[config.mk]
export PLATFORM = asap7
export DESIGN_NAME = keypad_matrix_emulator
export DESIGN_NICKNAME = d
export VERILOG_FILES = /design/src/rtl/keypad_matrix_emulator.sv
export SDC_FILE = /design/constraint.sdc
export NUM_CORES = 1
export LEC_CHECK = 0
export ABC_AREA = 1
export CAP_MARGIN = 30
export CORE_ASPECT_RATIO = 1.2
export CORE_MARGIN = 1
export CORE_UTILIZATION = 65
export CORNER = WC
export DETAILED_ROUTE_END_ITERATION = 16
export DONT_BUFFER_PORTS = 1
export GPL_TIMING_DRIVEN = 0
export PLACE_DENSITY = 0.89
export SYNTH_ARGS = -nofsm -noshare
export SYNTH_HDL_FRONTEND = slang
export SYNTH_SLANG_ARGS = --single-unit
[constraint.sdc]
# times in ps, capacitances in fF
create_clock -name clk -period 1100 [get_ports clk]
set_input_delay 55 -clock clk [delete_from_list [all_inputs] [get_ports clk]]
set_output_delay 55 -clock clk [all_outputs]
set_load 1 [all_outputs]
[src/rtl/keypad_matrix_emulator.sv]
// 4x4 keypad emulator: plays commanded key presses with contact bounce
// back onto the column lines of a row-scanned matrix.
module keypad_matrix_emulator #(
   parameter int unsigned MS_CYC       = 50000,
   parameter int unsigned BOUNCE_CYC   = 25000,
   parameter int unsigned BOUNCE_EDGES = 4,
   parameter int unsigned GAP_CYC      = 500000
) (
   input  logic       clk,
   input  logic       RST,
   input  logic [3:0] row,
   output logic [3:0] col,
   input  logic       cmd_valid,
   output logic       cmd_ready,
   input  logic [3:0] cmd_key,
   input  logic [7:0] cmd_hold_ms,
   output logic       busy,
   output logic       done
);

   localparam int EW = (BOUNCE_EDGES > 1) ? $clog2(BOUNCE_EDGES) : 1;
   localparam logic [31:0]   BNC_END  = 32'(BOUNCE_CYC - 1);
   localparam logic [31:0]   GAP_END  = 32'(GAP_CYC - 1);
   localparam logic [EW-1:0] EDGE_END = EW'(BOUNCE_EDGES - 1);

   typedef enum logic [2:0] {
      IDLE,
      BNC_P,
      HOLD,
      BNC_R,
      GAP
   } state_t;

   state_t        state, state_d;
   logic [31:0]   cnt, cnt_d;
   logic [31:0]   hold_len, hold_d;
   logic [EW-1:0] edge_cnt, edge_d;
   logic [3:0]    key, key_d;
   logic          contact, contact_d;
   logic          done_d;

   always_ff @(posedge clk or posedge RST) begin
      if (RST) begin
         state    <= IDLE;
         cnt      <= '0;
         hold_len <= '0;
         edge_cnt <= '0;
         key      <= '0;
         contact  <= 1'b0;
         done     <= 1'b0;
      end else begin
         state    <= state_d;
         cnt      <= cnt_d;
         hold_len <= hold_d;
         edge_cnt <= edge_d;
         key      <= key_d;
         contact  <= contact_d;
         done     <= done_d;
      end
   end

   always_comb begin
      state_d   = state;
      cnt_d     = cnt;
      hold_d    = hold_len;
      edge_d    = edge_cnt;
      key_d     = key;
      contact_d = contact;
      done_d    = 1'b0;
      unique case (state)
         IDLE: begin
            if (cmd_valid) begin
               state_d   = BNC_P;
               cnt_d     = '0;
               edge_d    = '0;
               contact_d = 1'b1;
               key_d     = cmd_key;
               hold_d    = 32'(cmd_hold_ms) * 32'(MS_CYC);
            end
         end
         BNC_P, BNC_R: begin
            if (cnt == BNC_END) begin
               cnt_d = '0;
               if (edge_cnt == EDGE_END) begin
                  edge_d = '0;
                  // zero hold skips straight from press to release bounce
                  if (state == BNC_R) begin
                     state_d   = GAP;
                     contact_d = 1'b0;
                  end else if (hold_len == 32'd0) begin
                     state_d   = BNC_R;
                     contact_d = 1'b0;
                  end else begin
                     state_d   = HOLD;
                     contact_d = 1'b1;
                  end
               end else begin
                  edge_d    = edge_cnt + 1'b1;
                  contact_d = ~contact;
               end
            end else begin
               cnt_d = cnt + 32'd1;
            end
         end
         HOLD: begin
            if (cnt == hold_len - 32'd1) begin
               cnt_d     = '0;
               state_d   = BNC_R;
               contact_d = 1'b0;
            end else begin
               cnt_d = cnt + 32'd1;
            end
         end
         GAP: begin
            if (cnt == GAP_END) begin
               cnt_d   = '0;
               state_d = IDLE;
               done_d  = 1'b1;
            end else begin
               cnt_d = cnt + 32'd1;
            end
         end
         default: state_d = IDLE;
      endcase
   end

   assign cmd_ready = (state == IDLE);
   assign busy      = (state != IDLE);

   // combinational so the scanner sees the column in the same scan step
   always_comb begin
      col = 4'hF;
      if (contact && !row[key[3:2]])
         col[key[1:0]] = 1'b0;
   end

endmodule
==> results.cfg, run 1 <==
[final_layout]
num_antenna_cells = 0
synthToLayoutAreaGrowth_pct = 9.227
drive_above_1_share = 0.2098
final_nets = 964

[yosys]
ys_warn_count = 1
synth_cell_types = 42
async_flop_share = 1.000
ys_dominant_reg_cell = DFFASRHQNx1
yosysTopAreaCell = DFFASRHQNx1
yosysMostFrequentCell = INVx1
synth_area_leaders = DFFASRHQNx1 24%, XOR2x2 8.7%, OAI21x1 8.4%
ys_top_cells_by_count = 141 x INVx1, 95 x NAND2x1, 94 x NOR2x1
ys_seq_elements = 63
synth_area_sq_um = 100.0
syn_area_per_cell_sq_um = 0.1184
synth_top_area_share = 0.2387
yosysSeqAreaShare = 0.2387
netlist_instances = 845

[timing]
relSlewSlack = 0.5036
timing.final.crit_share = 0.6655
setup_violations = 0
finalHoldViolCount = 0
slew_violations = 0
skew_ps = 7.395
period_minus_slack_ps = 732.0
tns_ps = 0
max_freq_mhz = 1366
hold_slack_ps = 6.221
worstMarginPinSlew_ps = 158.9
rsz0062_at_grt = false

[place]
io_buffers = 0
hpwl_um = 1476
place.gp.congestion = 0.5933

[setup_path]
cp.arrival_ps = 788
worstPathMaxFanout = 9
crit_path_max_incr_delay_ps = 123
crit_chain = BUFx2 -> INVx1 -> FAx1 -> INVx1 -> FAx1 -> FAx1 -> XNOR2x2 -> NOR2x1 -> OA21x2 -> AOI21x1 -> INVx1 -> AOI21x1 -> XOR2x2 -> OAI21x1
worstPathRequired_ps = 1156
critPathKind = in -> reg
critPathSlowestCell = FAx1
start_kind = primary input
cp-end-kind = register

[detailed_routing]
viasPerCell = 6.730
routed.top_layer = M7
m2Wirelength_um = 545
route.detailed.drc = 0
first_pass_iters = 4
drt_iter0_drc = 92
wl_per_cell_um = 1.698
wl_m4_um = 102
dr_total_vias = 6992
wirelength_um = 1764
dr_wl_m3_um = 1056
ant_nets = 0

[clock_tree]
clkSinkCount = 63
clockBufferDepth = 2
numCtsBuffers = 9
clk_pin_slew_ps = 31
clock_latency_ps = 92
cts_tree = done
root_buffer = BUFx4
htree_levels = 3
post-cts-setup-buffer-count = 0

[pwr]
irDropWorstVdd_mv = 2.262
p_per_area_nw_per_um2 = 3364
leakage_nw = 1098

[hold_path]
min-delay-path-class = in -> reg

[job]
cap_viol_max_count = 0

[global_routing]
grt_pass1_wl_um = 2963
grt_use_total = 0.1084
grt_max_degree = 31
grt_pass1_vias = 6742
grt_remaining_overflow = 0

[floorplanning]
rows = 50
die_y_um = 15.59
dieArea_sq_um = 207.7
ioPinCount = 26
start_util = 0.6566
die_w_um = 13.32
coreArea_sq_um = 152.4

[status]
status = complete, no violations
metal layers:
metal	GRT usage	vias up
M6	0	2
M1	-	2788
M7	0.001909	-
M4	0.01373	52
M5	0.03323	2
M3	0.2662	294
M2	0.2046	3854
report_power, final:
group	total [mW]	internal [mW]	switching, mW
logic	0.246	0.102	0.143
registers	0.0783	0.0624	0.0158
clock network	0.0427	0.0239	0.0188
total	0.368	0.188	0.178
cells by family (layout without fill, tap and decap cells):
group           after synthesis  after routing  synth area share
simple gates                345            345            0.3371
compound gates              186            186            0.2055
buf+inv                     174            206           0.09139
xor+xnor                     65             65            0.1044
flops                        63             63            0.2387
fa+ha+maj                    11             11           0.02245
other cells                   1             63         0.0004373
layout make-up:
class	instances	area (sq um)
plain buffers	29	2.726
clock buffers	15	1.823
clock inverters	1	0.08748
fillers	797	43.10
inverters	145	6.444
multi-input cells	607	66.97
flip-flops and latches	63	23.88
well taps	100	2.916
tie cells	63	2.756
repair buffers	16	1.662
sequential cells by signal, indices dropped and copies added (netlist names):
| name | cells |
|---|---|
| state | 3 |
| done | 1 |
| edge_cnt | 2 |
| hold_len | 20 |
| key | 4 |
| contact | 1 |
| cnt | 32 |
metrics by stage:
| stage | util | instance area, sq um | worst slack, ps | cells | power (mW) |
|---|---|---|---|---|---|
| after floorplan | - | 102.7 | 340.9 | 907 | 0.2977 |
| after global placement | 0.6935 | 105.7 | 281.2 | 1007 | 0.3173 |
| after detailed placement | 0.6979 | 106.3 | 274.5 | 1009 | 0.3216 |
| after CTS | 0.7171 | 109.3 | 371.1 | 1039 | 0.3672 |
| after global routing | 0.7171 | 109.3 | 344.2 | 1039 | 0.3831 |
| final | 0.7171 | 109.3 | 368.0 | 1039 | 0.3675 |
path summary, 6_finish.rpt:
| kind | from | endpoint | slack [ps] | depth (start not counted) |
|---|---|---|---|---|
| worst max-delay path | cmd_hold_ms[4] | hold_len[16]$_DFFE_PP0P_ | 368 | 14 |
| worst min-delay path | cmd_valid | hold_len[22]$_DFFE_PP0P_ | 6 | 3 |
| worst max register to register | hold_len[10]$_DFFE_PP0P_ | cnt[8]$_DFFE_PP0P_ | 410 | 15 |
| worst min register to register | hold_len[9]$_DFFE_PP0P_ | hold_len[9]$_DFFE_PP0P_ | 92 | 1 |
| max in group asynchronous | RST | cnt[21]$_DFFE_PP0P_ | 1036 | 4 |
| min in group asynchronous | RST | key[3]$_DFFE_PP0P_ | 24 | 4 |
repair_timing:
| item | in CTS | in global routing |
|---|---|---|
| endpoints found under the setup margin | 0 | 0 |
| hold endpoints to repair | 72 | 0 |
| gates resized for setup | 0 | 0 |
| hold buffers | 14 | 0 |
worst max-delay path, delay by kind of cell:
family / cells / cell delay [ps]
xor gates and xnor gates: 2 / 108
adders and majority gates: 3 / 333
buffers and inverters: 4 / 148
and+or+nand+nor: 1 / 21
AOI/OAI and AO/OA: 4 / 119
layout by cell type (no fill, tap or decap), types with 3 or more instances in the layout:
| cell | n |
|---|---|
| AND5x1 | 3 |
| AO22x1 | 4 |
| DFFASRHQNx1 | 63 |
| NOR3x1 | 10 |
| NAND2x1 | 95 |
| BUFx6f | 3 |
| BUFx4 | 9 |
| AO21x1 | 45 |
| NOR2x2 | 4 |
| XNOR2x2 | 10 |
| BUFx2 | 39 |
| FAx1 | 11 |
| NAND2x2 | 7 |
| OR2x2 | 3 |
| AOI21x1 | 42 |
| AND3x1 | 32 |
| XOR2x2 | 54 |
| TIEHIx1 | 63 |
| INVx2 | 3 |
| INVx1 | 140 |
| AND2x2 | 33 |
| OA211x2 | 3 |
| OAI21x1 | 72 |
| OR3x1 | 24 |
| NOR2x1 | 94 |
| AND4x1 | 13 |
| NAND3x1 | 22 |
| OA21x2 | 12 |
Power figures use the tool's default switching activity.
==> run 2: changes to the inputs <==
--- a/config.mk
+++ b/config.mk
@@ -5,16 +5,16 @@
 export SDC_FILE = /design/constraint.sdc
 export NUM_CORES = 1
 export LEC_CHECK = 0
-export ABC_AREA = 1
+export ABC_AREA = 0
 export CAP_MARGIN = 30
 export CORE_ASPECT_RATIO = 1.2
 export CORE_MARGIN = 1
-export CORE_UTILIZATION = 65
+export CORE_UTILIZATION = 58
 export CORNER = WC
 export DETAILED_ROUTE_END_ITERATION = 16
 export DONT_BUFFER_PORTS = 1
 export GPL_TIMING_DRIVEN = 0
-export PLACE_DENSITY = 0.89
+export PLACE_DENSITY = 0.84
 export SYNTH_ARGS = -nofsm -noshare
 export SYNTH_HDL_FRONTEND = slang
 export SYNTH_SLANG_ARGS = --single-unit
==> constraint.sdc (replaced) <==
# times in ps, capacitances in fF
create_clock -name clk -period 640 [get_ports clk]
set_input_delay 32 -clock clk [delete_from_list [all_inputs] [get_ports clk]]
set_output_delay 32 -clock clk [all_outputs]
set_load 1 [all_outputs]
==> run 2 against run 1 <==
The run now ends with setup timing unresolved. Synthesized cell count shrank 15%. Wire length grew 9.8%. Sequential power grew 75%. Clock-buffer cell count is the same. Via count grew 2.3%. Setup slack lost 430 ps. Register-to-register slack lost 470 ps. Sequential cell count is the same. Cell count shrank 6.3%. Sequential share of layout area grew 0.50 points. Clock skew shrank 1.0 ps. Critical endpoint is now cnt[6]$_DFFE_PP0P_.
==> results.cfg, run 2 <==
[status]
status = finished with violations
violations = setup timing

[pwr]
p_per_area_nw_per_um2 = 5591
irDropWorstVdd_mv = 3.963
leakage_nw = 1160

[place]
place.gp.congestion = 0.5498
dp_cells = 881
io_buffers = 0
place_area_sq_um = 98.09
hpwl_um = 1449

[floorplanning]
dieArea_sq_um = 208.2
coreArea_sq_um = 152.4
start_util = 0.5873
die_y_um = 15.61
ioPinCount = 26
rows = 50
die_w_um = 13.34

[setup_path]
critPathSlowestCell = DFFASRHQNx1
worstPathMaxFanout = 10
cp-startpoint = hold_len[5]$_DFFE_PP0P_
crit_chain = AND5x2 -> BUFx6f -> AND4x1 -> XNOR2x2 -> AO221x1 -> OR5x1 -> OR5x1 -> AO21x2 -> BUFx6f -> BUFx12f -> AO32x1 -> BUFx3
cp-end-kind = register
start_kind = register
crit_path_max_incr_delay_ps = 116
critPathKind = reg -> reg
cp.arrival_ps = 790
r2r_start = hold_len[5]$_DFFE_PP0P_
setup.worst_path.end = cnt[6]$_DFFE_PP0P_
r2r-end = cnt[6]$_DFFE_PP0P_
rr_worst_depth = 12
r2r_slack_ps = -64
worstPathRequired_ps = 726

[timing]
setup_violations = 31
rsz0062_at_grt = true
finalHoldViolCount = 0
relSlewSlack = 0.5005
worstMarginPinSlew_ps = 159.8
max_freq_mhz = 1420
finalWorstSetupSlack_ps = -64.32
skew_ps = 6.354
tns_ps = -1325
slew_violations = 0
period_minus_slack_ps = 704.3
timing.final.crit_share = 1.101
hold_slack_ps = 3.698

[detailed_routing]
viasPerCell = 7.345
routed.top_layer = M5
wl_per_cell_um = 1.988
ant_nets = 0
first_pass_iters = 4
m2Wirelength_um = 584
drt_iter0_drc = 152
route.detailed.drc = 0
dr_total_vias = 7154
wl_m4_um = 133
dr_wl_m3_um = 1150
wirelength_um = 1936

[yosys]
yosysTopAreaCell = DFFASRHQNx1
synth_area_sq_um = 89.48
synth_top_area_share = 0.2669
netlist_instances = 717
synth_cell_types = 37
yosysMostFrequentCell = INVx1
syn_area_per_cell_sq_um = 0.1248
async_flop_share = 1.000
synth_area_leaders = DFFASRHQNx1 27%, XNOR2x2 11%, AO21x1 6.4%
ys_top_cells_by_count = 75 x INVx1, 65 x AO21x1, 63 x DFFASRHQNx1
ys_warn_count = 1
yosysSeqAreaShare = 0.2669
ys_dominant_reg_cell = DFFASRHQNx1
ys_seq_elements = 63

[global_routing]
grt_remaining_overflow = 0
grt_use_total = 0.1135
grt_pass1_wl_um = 3112
grt_max_degree = 28
grt_pass1_vias = 6723

[clock_tree]
clkSinkCount = 63
numCtsBuffers = 9
root_buffer = BUFx4
clk_pin_slew_ps = 30
clock_latency_ps = 90
clockBufferDepth = 2
cts_tree = done
htree_levels = 3

[final_layout]
final_cells = 974
nFillCells = 736
largest_reg_flops = 32
synthToLayoutAreaGrowth_pct = 19.41
final_nets = 899
drive_above_1_share = 0.3959
fin_area_sq_um = 106.8
mostFrequentLayoutCells = 91 x BUFx2, 70 x INVx1, 64 x AO21x1
top_regs = cnt (32), hold_len (20), key (4)
final_common_cell = BUFx2
largest_register = cnt
num_antenna_cells = 0

[hold_path]
worstHoldPathCells = 3
hp-start = cmd_valid
min-delay-path-class = in -> reg

[job]
cap_viol_max_count = 0
## run 2: layer usage
metal | track usage | up-vias
M1 | - | 2722
M2 | 0.2118 | 3978
M3 | 0.2780 | 398
M4 | 0.01411 | 56
M5 | 0.03952 | 0
M6 | 0 | 0
M7 | 0 | -
## run 2: area by class of cell
cell class              instances  area (sq um)  area share
multi-input cells             529         59.59      0.5577
plain buffers                  41         4.534     0.04244
repair buffers                 87         7.319     0.06850
flip-flops and latches         63         23.88      0.2235
tie cells                      63         2.756     0.02579
clock buffers                  15         1.852     0.01733
clock inverters                 1       0.07290   0.0006823
well taps                     100         2.916     0.02729
inverters                      75         3.922     0.03671
## run 2: cells by family (layout without fill, tap and decap cells)
| family | count (synthesis) | after routing | share of synthesized area |
|---|---|---|---|
| fa+ha+maj | 15 | 15 | 0.03096 |
| flops | 63 | 63 | 0.2669 |
| other cells | 1 | 63 | 0.0004888 |
| xor+xnor | 77 | 77 | 0.1380 |
| simple gates | 259 | 260 | 0.2698 |
| compound gates | 177 | 177 | 0.2162 |
| buf+inv | 125 | 219 | 0.07756 |
## run 2: critical path, delay by kind of cell, from the launching register on
family | cells | cell delay, ps
compound gates | 3 | 141
simple gates | 4 | 253
xor+xnor | 1 | 58
buf+inv | 4 | 127
flops | 1 | 116
## run 2: report_power, final
group	leakage, nW	internal, mW	switching (mW)	total, mW
sequential	137	0.110	0.0260	0.137
combinational	989	0.208	0.178	0.387
clock	33.8	0.0419	0.0315	0.0734
total	1160	0.360	0.236	0.597
## run 2: worst min path at each step
stage | end | slack (ps)
2_1_floorplan | key[2]$_DFFE_PP0P_ | 47
6_report | hold_len[9]$_DFFE_PP0P_ | 4
3_5_place_dp | edge_cnt[0]$_DFFE_PP0P_ | 22
3_3_place_gp | key[2]$_DFFE_PP0P_ | 47
5_1_grt | cnt[21]$_DFFE_PP0P_ | 2
4_1_cts | hold_len[5]$_DFFE_PP0P_ | 0.6
## run 2: timing repair
action | 4_1_cts | 5_1_grt
endpoints found under the hold margin | 73 | 1
resized for setup | 28 | 5
pin swaps | 37 | 26
gates cloned | 2 | 0
hold buffers | 16 | 1
setup buffers | 57 | 11
setup endpoints to repair | 39 | 36
## run 2: per-stage QoR
stage | power [mW] | util | worst slack [ps]
after floorplan | 0.4396 | - | -223.3
after global placement | 0.4674 | 0.6394 | -285.2
after detailed placement | 0.4753 | 0.6438 | -308.5
after CTS | 0.5870 | 0.6963 | -60.35
after global routing | 0.6175 | 0.7012 | -76.90
final | 0.5974 | 0.7012 | -64.32
==> run 3: changes to the inputs <==
--- a/config.mk
+++ b/config.mk
@@ -14,7 +14,7 @@
 export DETAILED_ROUTE_END_ITERATION = 16
 export DONT_BUFFER_PORTS = 1
 export GPL_TIMING_DRIVEN = 0
-export PLACE_DENSITY = 0.84
+export PLACE_DENSITY = 0.78
 export SYNTH_ARGS = -nofsm -noshare
 export SYNTH_HDL_FRONTEND = slang
 export SYNTH_SLANG_ARGS = --single-unit
==> run 3 against run 2 <==
The flow still finishes with violations (setup timing). Power about the same. Cell count shrank 0.82%. Critical path depth unchanged. Die area is the same. Clock power shrank 9.9%. Design area is 0.70% lower. Register-to-register slack improved by 13 ps.
==> results.cfg, run 3 (synthesis gave the netlist of run 2 again) <==
[final_layout]
final_nets = 893
final_common_cell = BUFx2
num_antenna_cells = 0
synthToLayoutAreaGrowth_pct = 18.58
multi_input_area_sq_um = 59.59
largest_reg_flops = 32
seq_area_sq_um = 23.88
top_regs = cnt (32), hold_len (20), key (4)
largest_register = cnt
drive_above_1_share = 0.3903
fin_area_sq_um = 106.1
nFillCells = 785
mostFrequentLayoutCells = 91 x BUFx2, 70 x INVx1, 64 x AO21x1

[detailed_routing]
wirelength_um = 1938
viasPerCell = 7.357
dr_total_vias = 7107
first_pass_iters = 4
drt_iter0_drc = 189
route.detailed.drc = 0
wl_per_cell_um = 2.006
ant_nets = 0

[setup_path]
worstPathRequired_ps = 723
critPathKind = reg -> reg
worstPathMaxFanout = 5
cp.arrival_ps = 774
crit_path_max_incr_delay_ps = 113
cpMostUsedCell = BUFx6f
crit_chain = AND5x2 -> BUFx6f -> AND5x2 -> AND2x2 -> XNOR2x2 -> OR4x1 -> OR5x1 -> AO21x2 -> BUFx6f -> BUFx6f -> AND4x1 -> AO221x1
cp-end-kind = register
rr_worst_depth = 12
r2r_slack_ps = -51
start_kind = register
critPathSlowestCell = DFFASRHQNx1

[job]
cap_viol_max_count = 0

[hold_path]
worstHoldPathCells = 2
min-delay-path-class = in -> reg

[status]
violations = setup timing
status = finished with violations

[global_routing]
grt_use_total = 0.1155
grt_pass1_vias = 6760
grt_max_degree = 25
grt_pass1_wl_um = 3135
grt_remaining_overflow = 0

[place]
pre_cts_ws_ps = -299.4
io_buffers = 0
hpwl_um = 1458
place_area_sq_um = 97.95
place.gp.congestion = 0.5579

[timing]
hold_slack_ps = 5.117
finalHoldViolCount = 0
setup_violations = 28
worstMarginPinSlew_ps = 156.1
rsz0062_at_grt = true
period_minus_slack_ps = 690.9
skew_ps = 6.739
max_freq_mhz = 1447
slew_violations = 0
finalWorstSetupSlack_ps = -50.90
timing.final.crit_share = 1.080
relSlewSlack = 0.5123

[pwr]
p_per_area_nw_per_um2 = 5631
leakage_nw = 1136
irDropWorstVdd_mv = 4.333
power_mw = 0.5975

[clock_tree]
root_buffer = BUFx4
clockBufferDepth = 2
clock_latency_ps = 92
numCtsBuffers = 9
cts_tree = done
clkSinkCount = 63
clk_pin_slew_ps = 27
htree_levels = 3

[floorplanning]
rows = 50
coreArea_sq_um = 152.4
dieArea_sq_um = 208.2
die_y_um = 15.61
ioPinCount = 26
die_w_um = 13.34
start_util = 0.5873
-- run 3: cell types whose count changed in the layout (fill, tap and decap cells not counted) --
| cell | before | now |
|---|---|---|
| BUFx16f | 2 | 0 |
| BUFx10 | 3 | 1 |
| BUFx12 | 0 | 1 |
| BUFx3 | 23 | 13 |
| BUFx6f | 7 | 11 |
| BUFx8 | 1 | 2 |
| BUFx12f | 6 | 7 |
| INVx3 | 2 | 1 |
-- run 3: metrics by stage --
step | cells | setup TNS [ps] | util
final | 966 | -987.8 | 0.6964
after global routing | 966 | -1435 | 0.6964
after CTS | 954 | -1128 | 0.6908
after detailed placement | 881 | -4106 | 0.6429
after global placement | 879 | -3747 | 0.6394
after floorplan | 779 | -1883 | -
-- run 3: repair_timing --
action	CTS	global route
resized for setup	28	5
setup buffers	52	15
pin swaps	37	32
hold endpoints to repair	57	6
gates cloned	3	0
hold buffers	16	2
setup endpoints to repair	38	36
-- run 3: worst paths after layout --
| kind | start | endpoint |
|---|---|---|
| setup / recovery | hold_len[5]$_DFFE_PP0P_ | cnt[22]$_DFFE_PP0P_ |
| hold / removal | cmd_hold_ms[1] | hold_len[5]$_DFFE_PP0P_ |
| setup reg to reg | hold_len[5]$_DFFE_PP0P_ | cnt[22]$_DFFE_PP0P_ |
| hold reg to reg | edge_cnt[0]$_DFFE_PP0P_ | edge_cnt[0]$_DFFE_PP0P_ |
| max in group asynchronous | RST | hold_len[5]$_DFFE_PP0P_ |
| min in group asynchronous | RST | contact$_DFFE_PP0P_ |
-- run 3: critical path, delay by kind of cell (launching register included) --
kind / cells / cell delay, ps
compound gates: 2 / 97
xor+xnor: 1 / 52
buf+inv: 3 / 94
flops: 1 / 113
simple gates: 6 / 327
-- run 3: cell type report --
cell class / instances / share of cell area
timing repair buffer: 86 / 0.06843
buffer: 36 / 0.03916
tie: 63 / 0.02597
inverter: 75 / 0.03697
clock buffer: 14 / 0.01525
multi-input combinational: 529 / 0.5616
tap: 100 / 0.02748
sequential: 63 / 0.2251
-- run 3: per-layer routing --
layer	GRT usage	vias to the layer above	routed length (um)
M2	0.2141	3924	580
M4	0.01583	59	141
M6	0	0	0
M7	0	-	0
M3	0.2838	417	1144
M1	-	2707	-
M5	0.03893	0	72
-- run 3: report_power, final --
part	internal (mW)	switching, mW	total, mW	leakage, nW
combinational	0.214	0.179	0.394	972
sequential	0.111	0.0272	0.138	137
clock	0.0353	0.0307	0.0661	27.6
total	0.359	0.237	0.597	1140
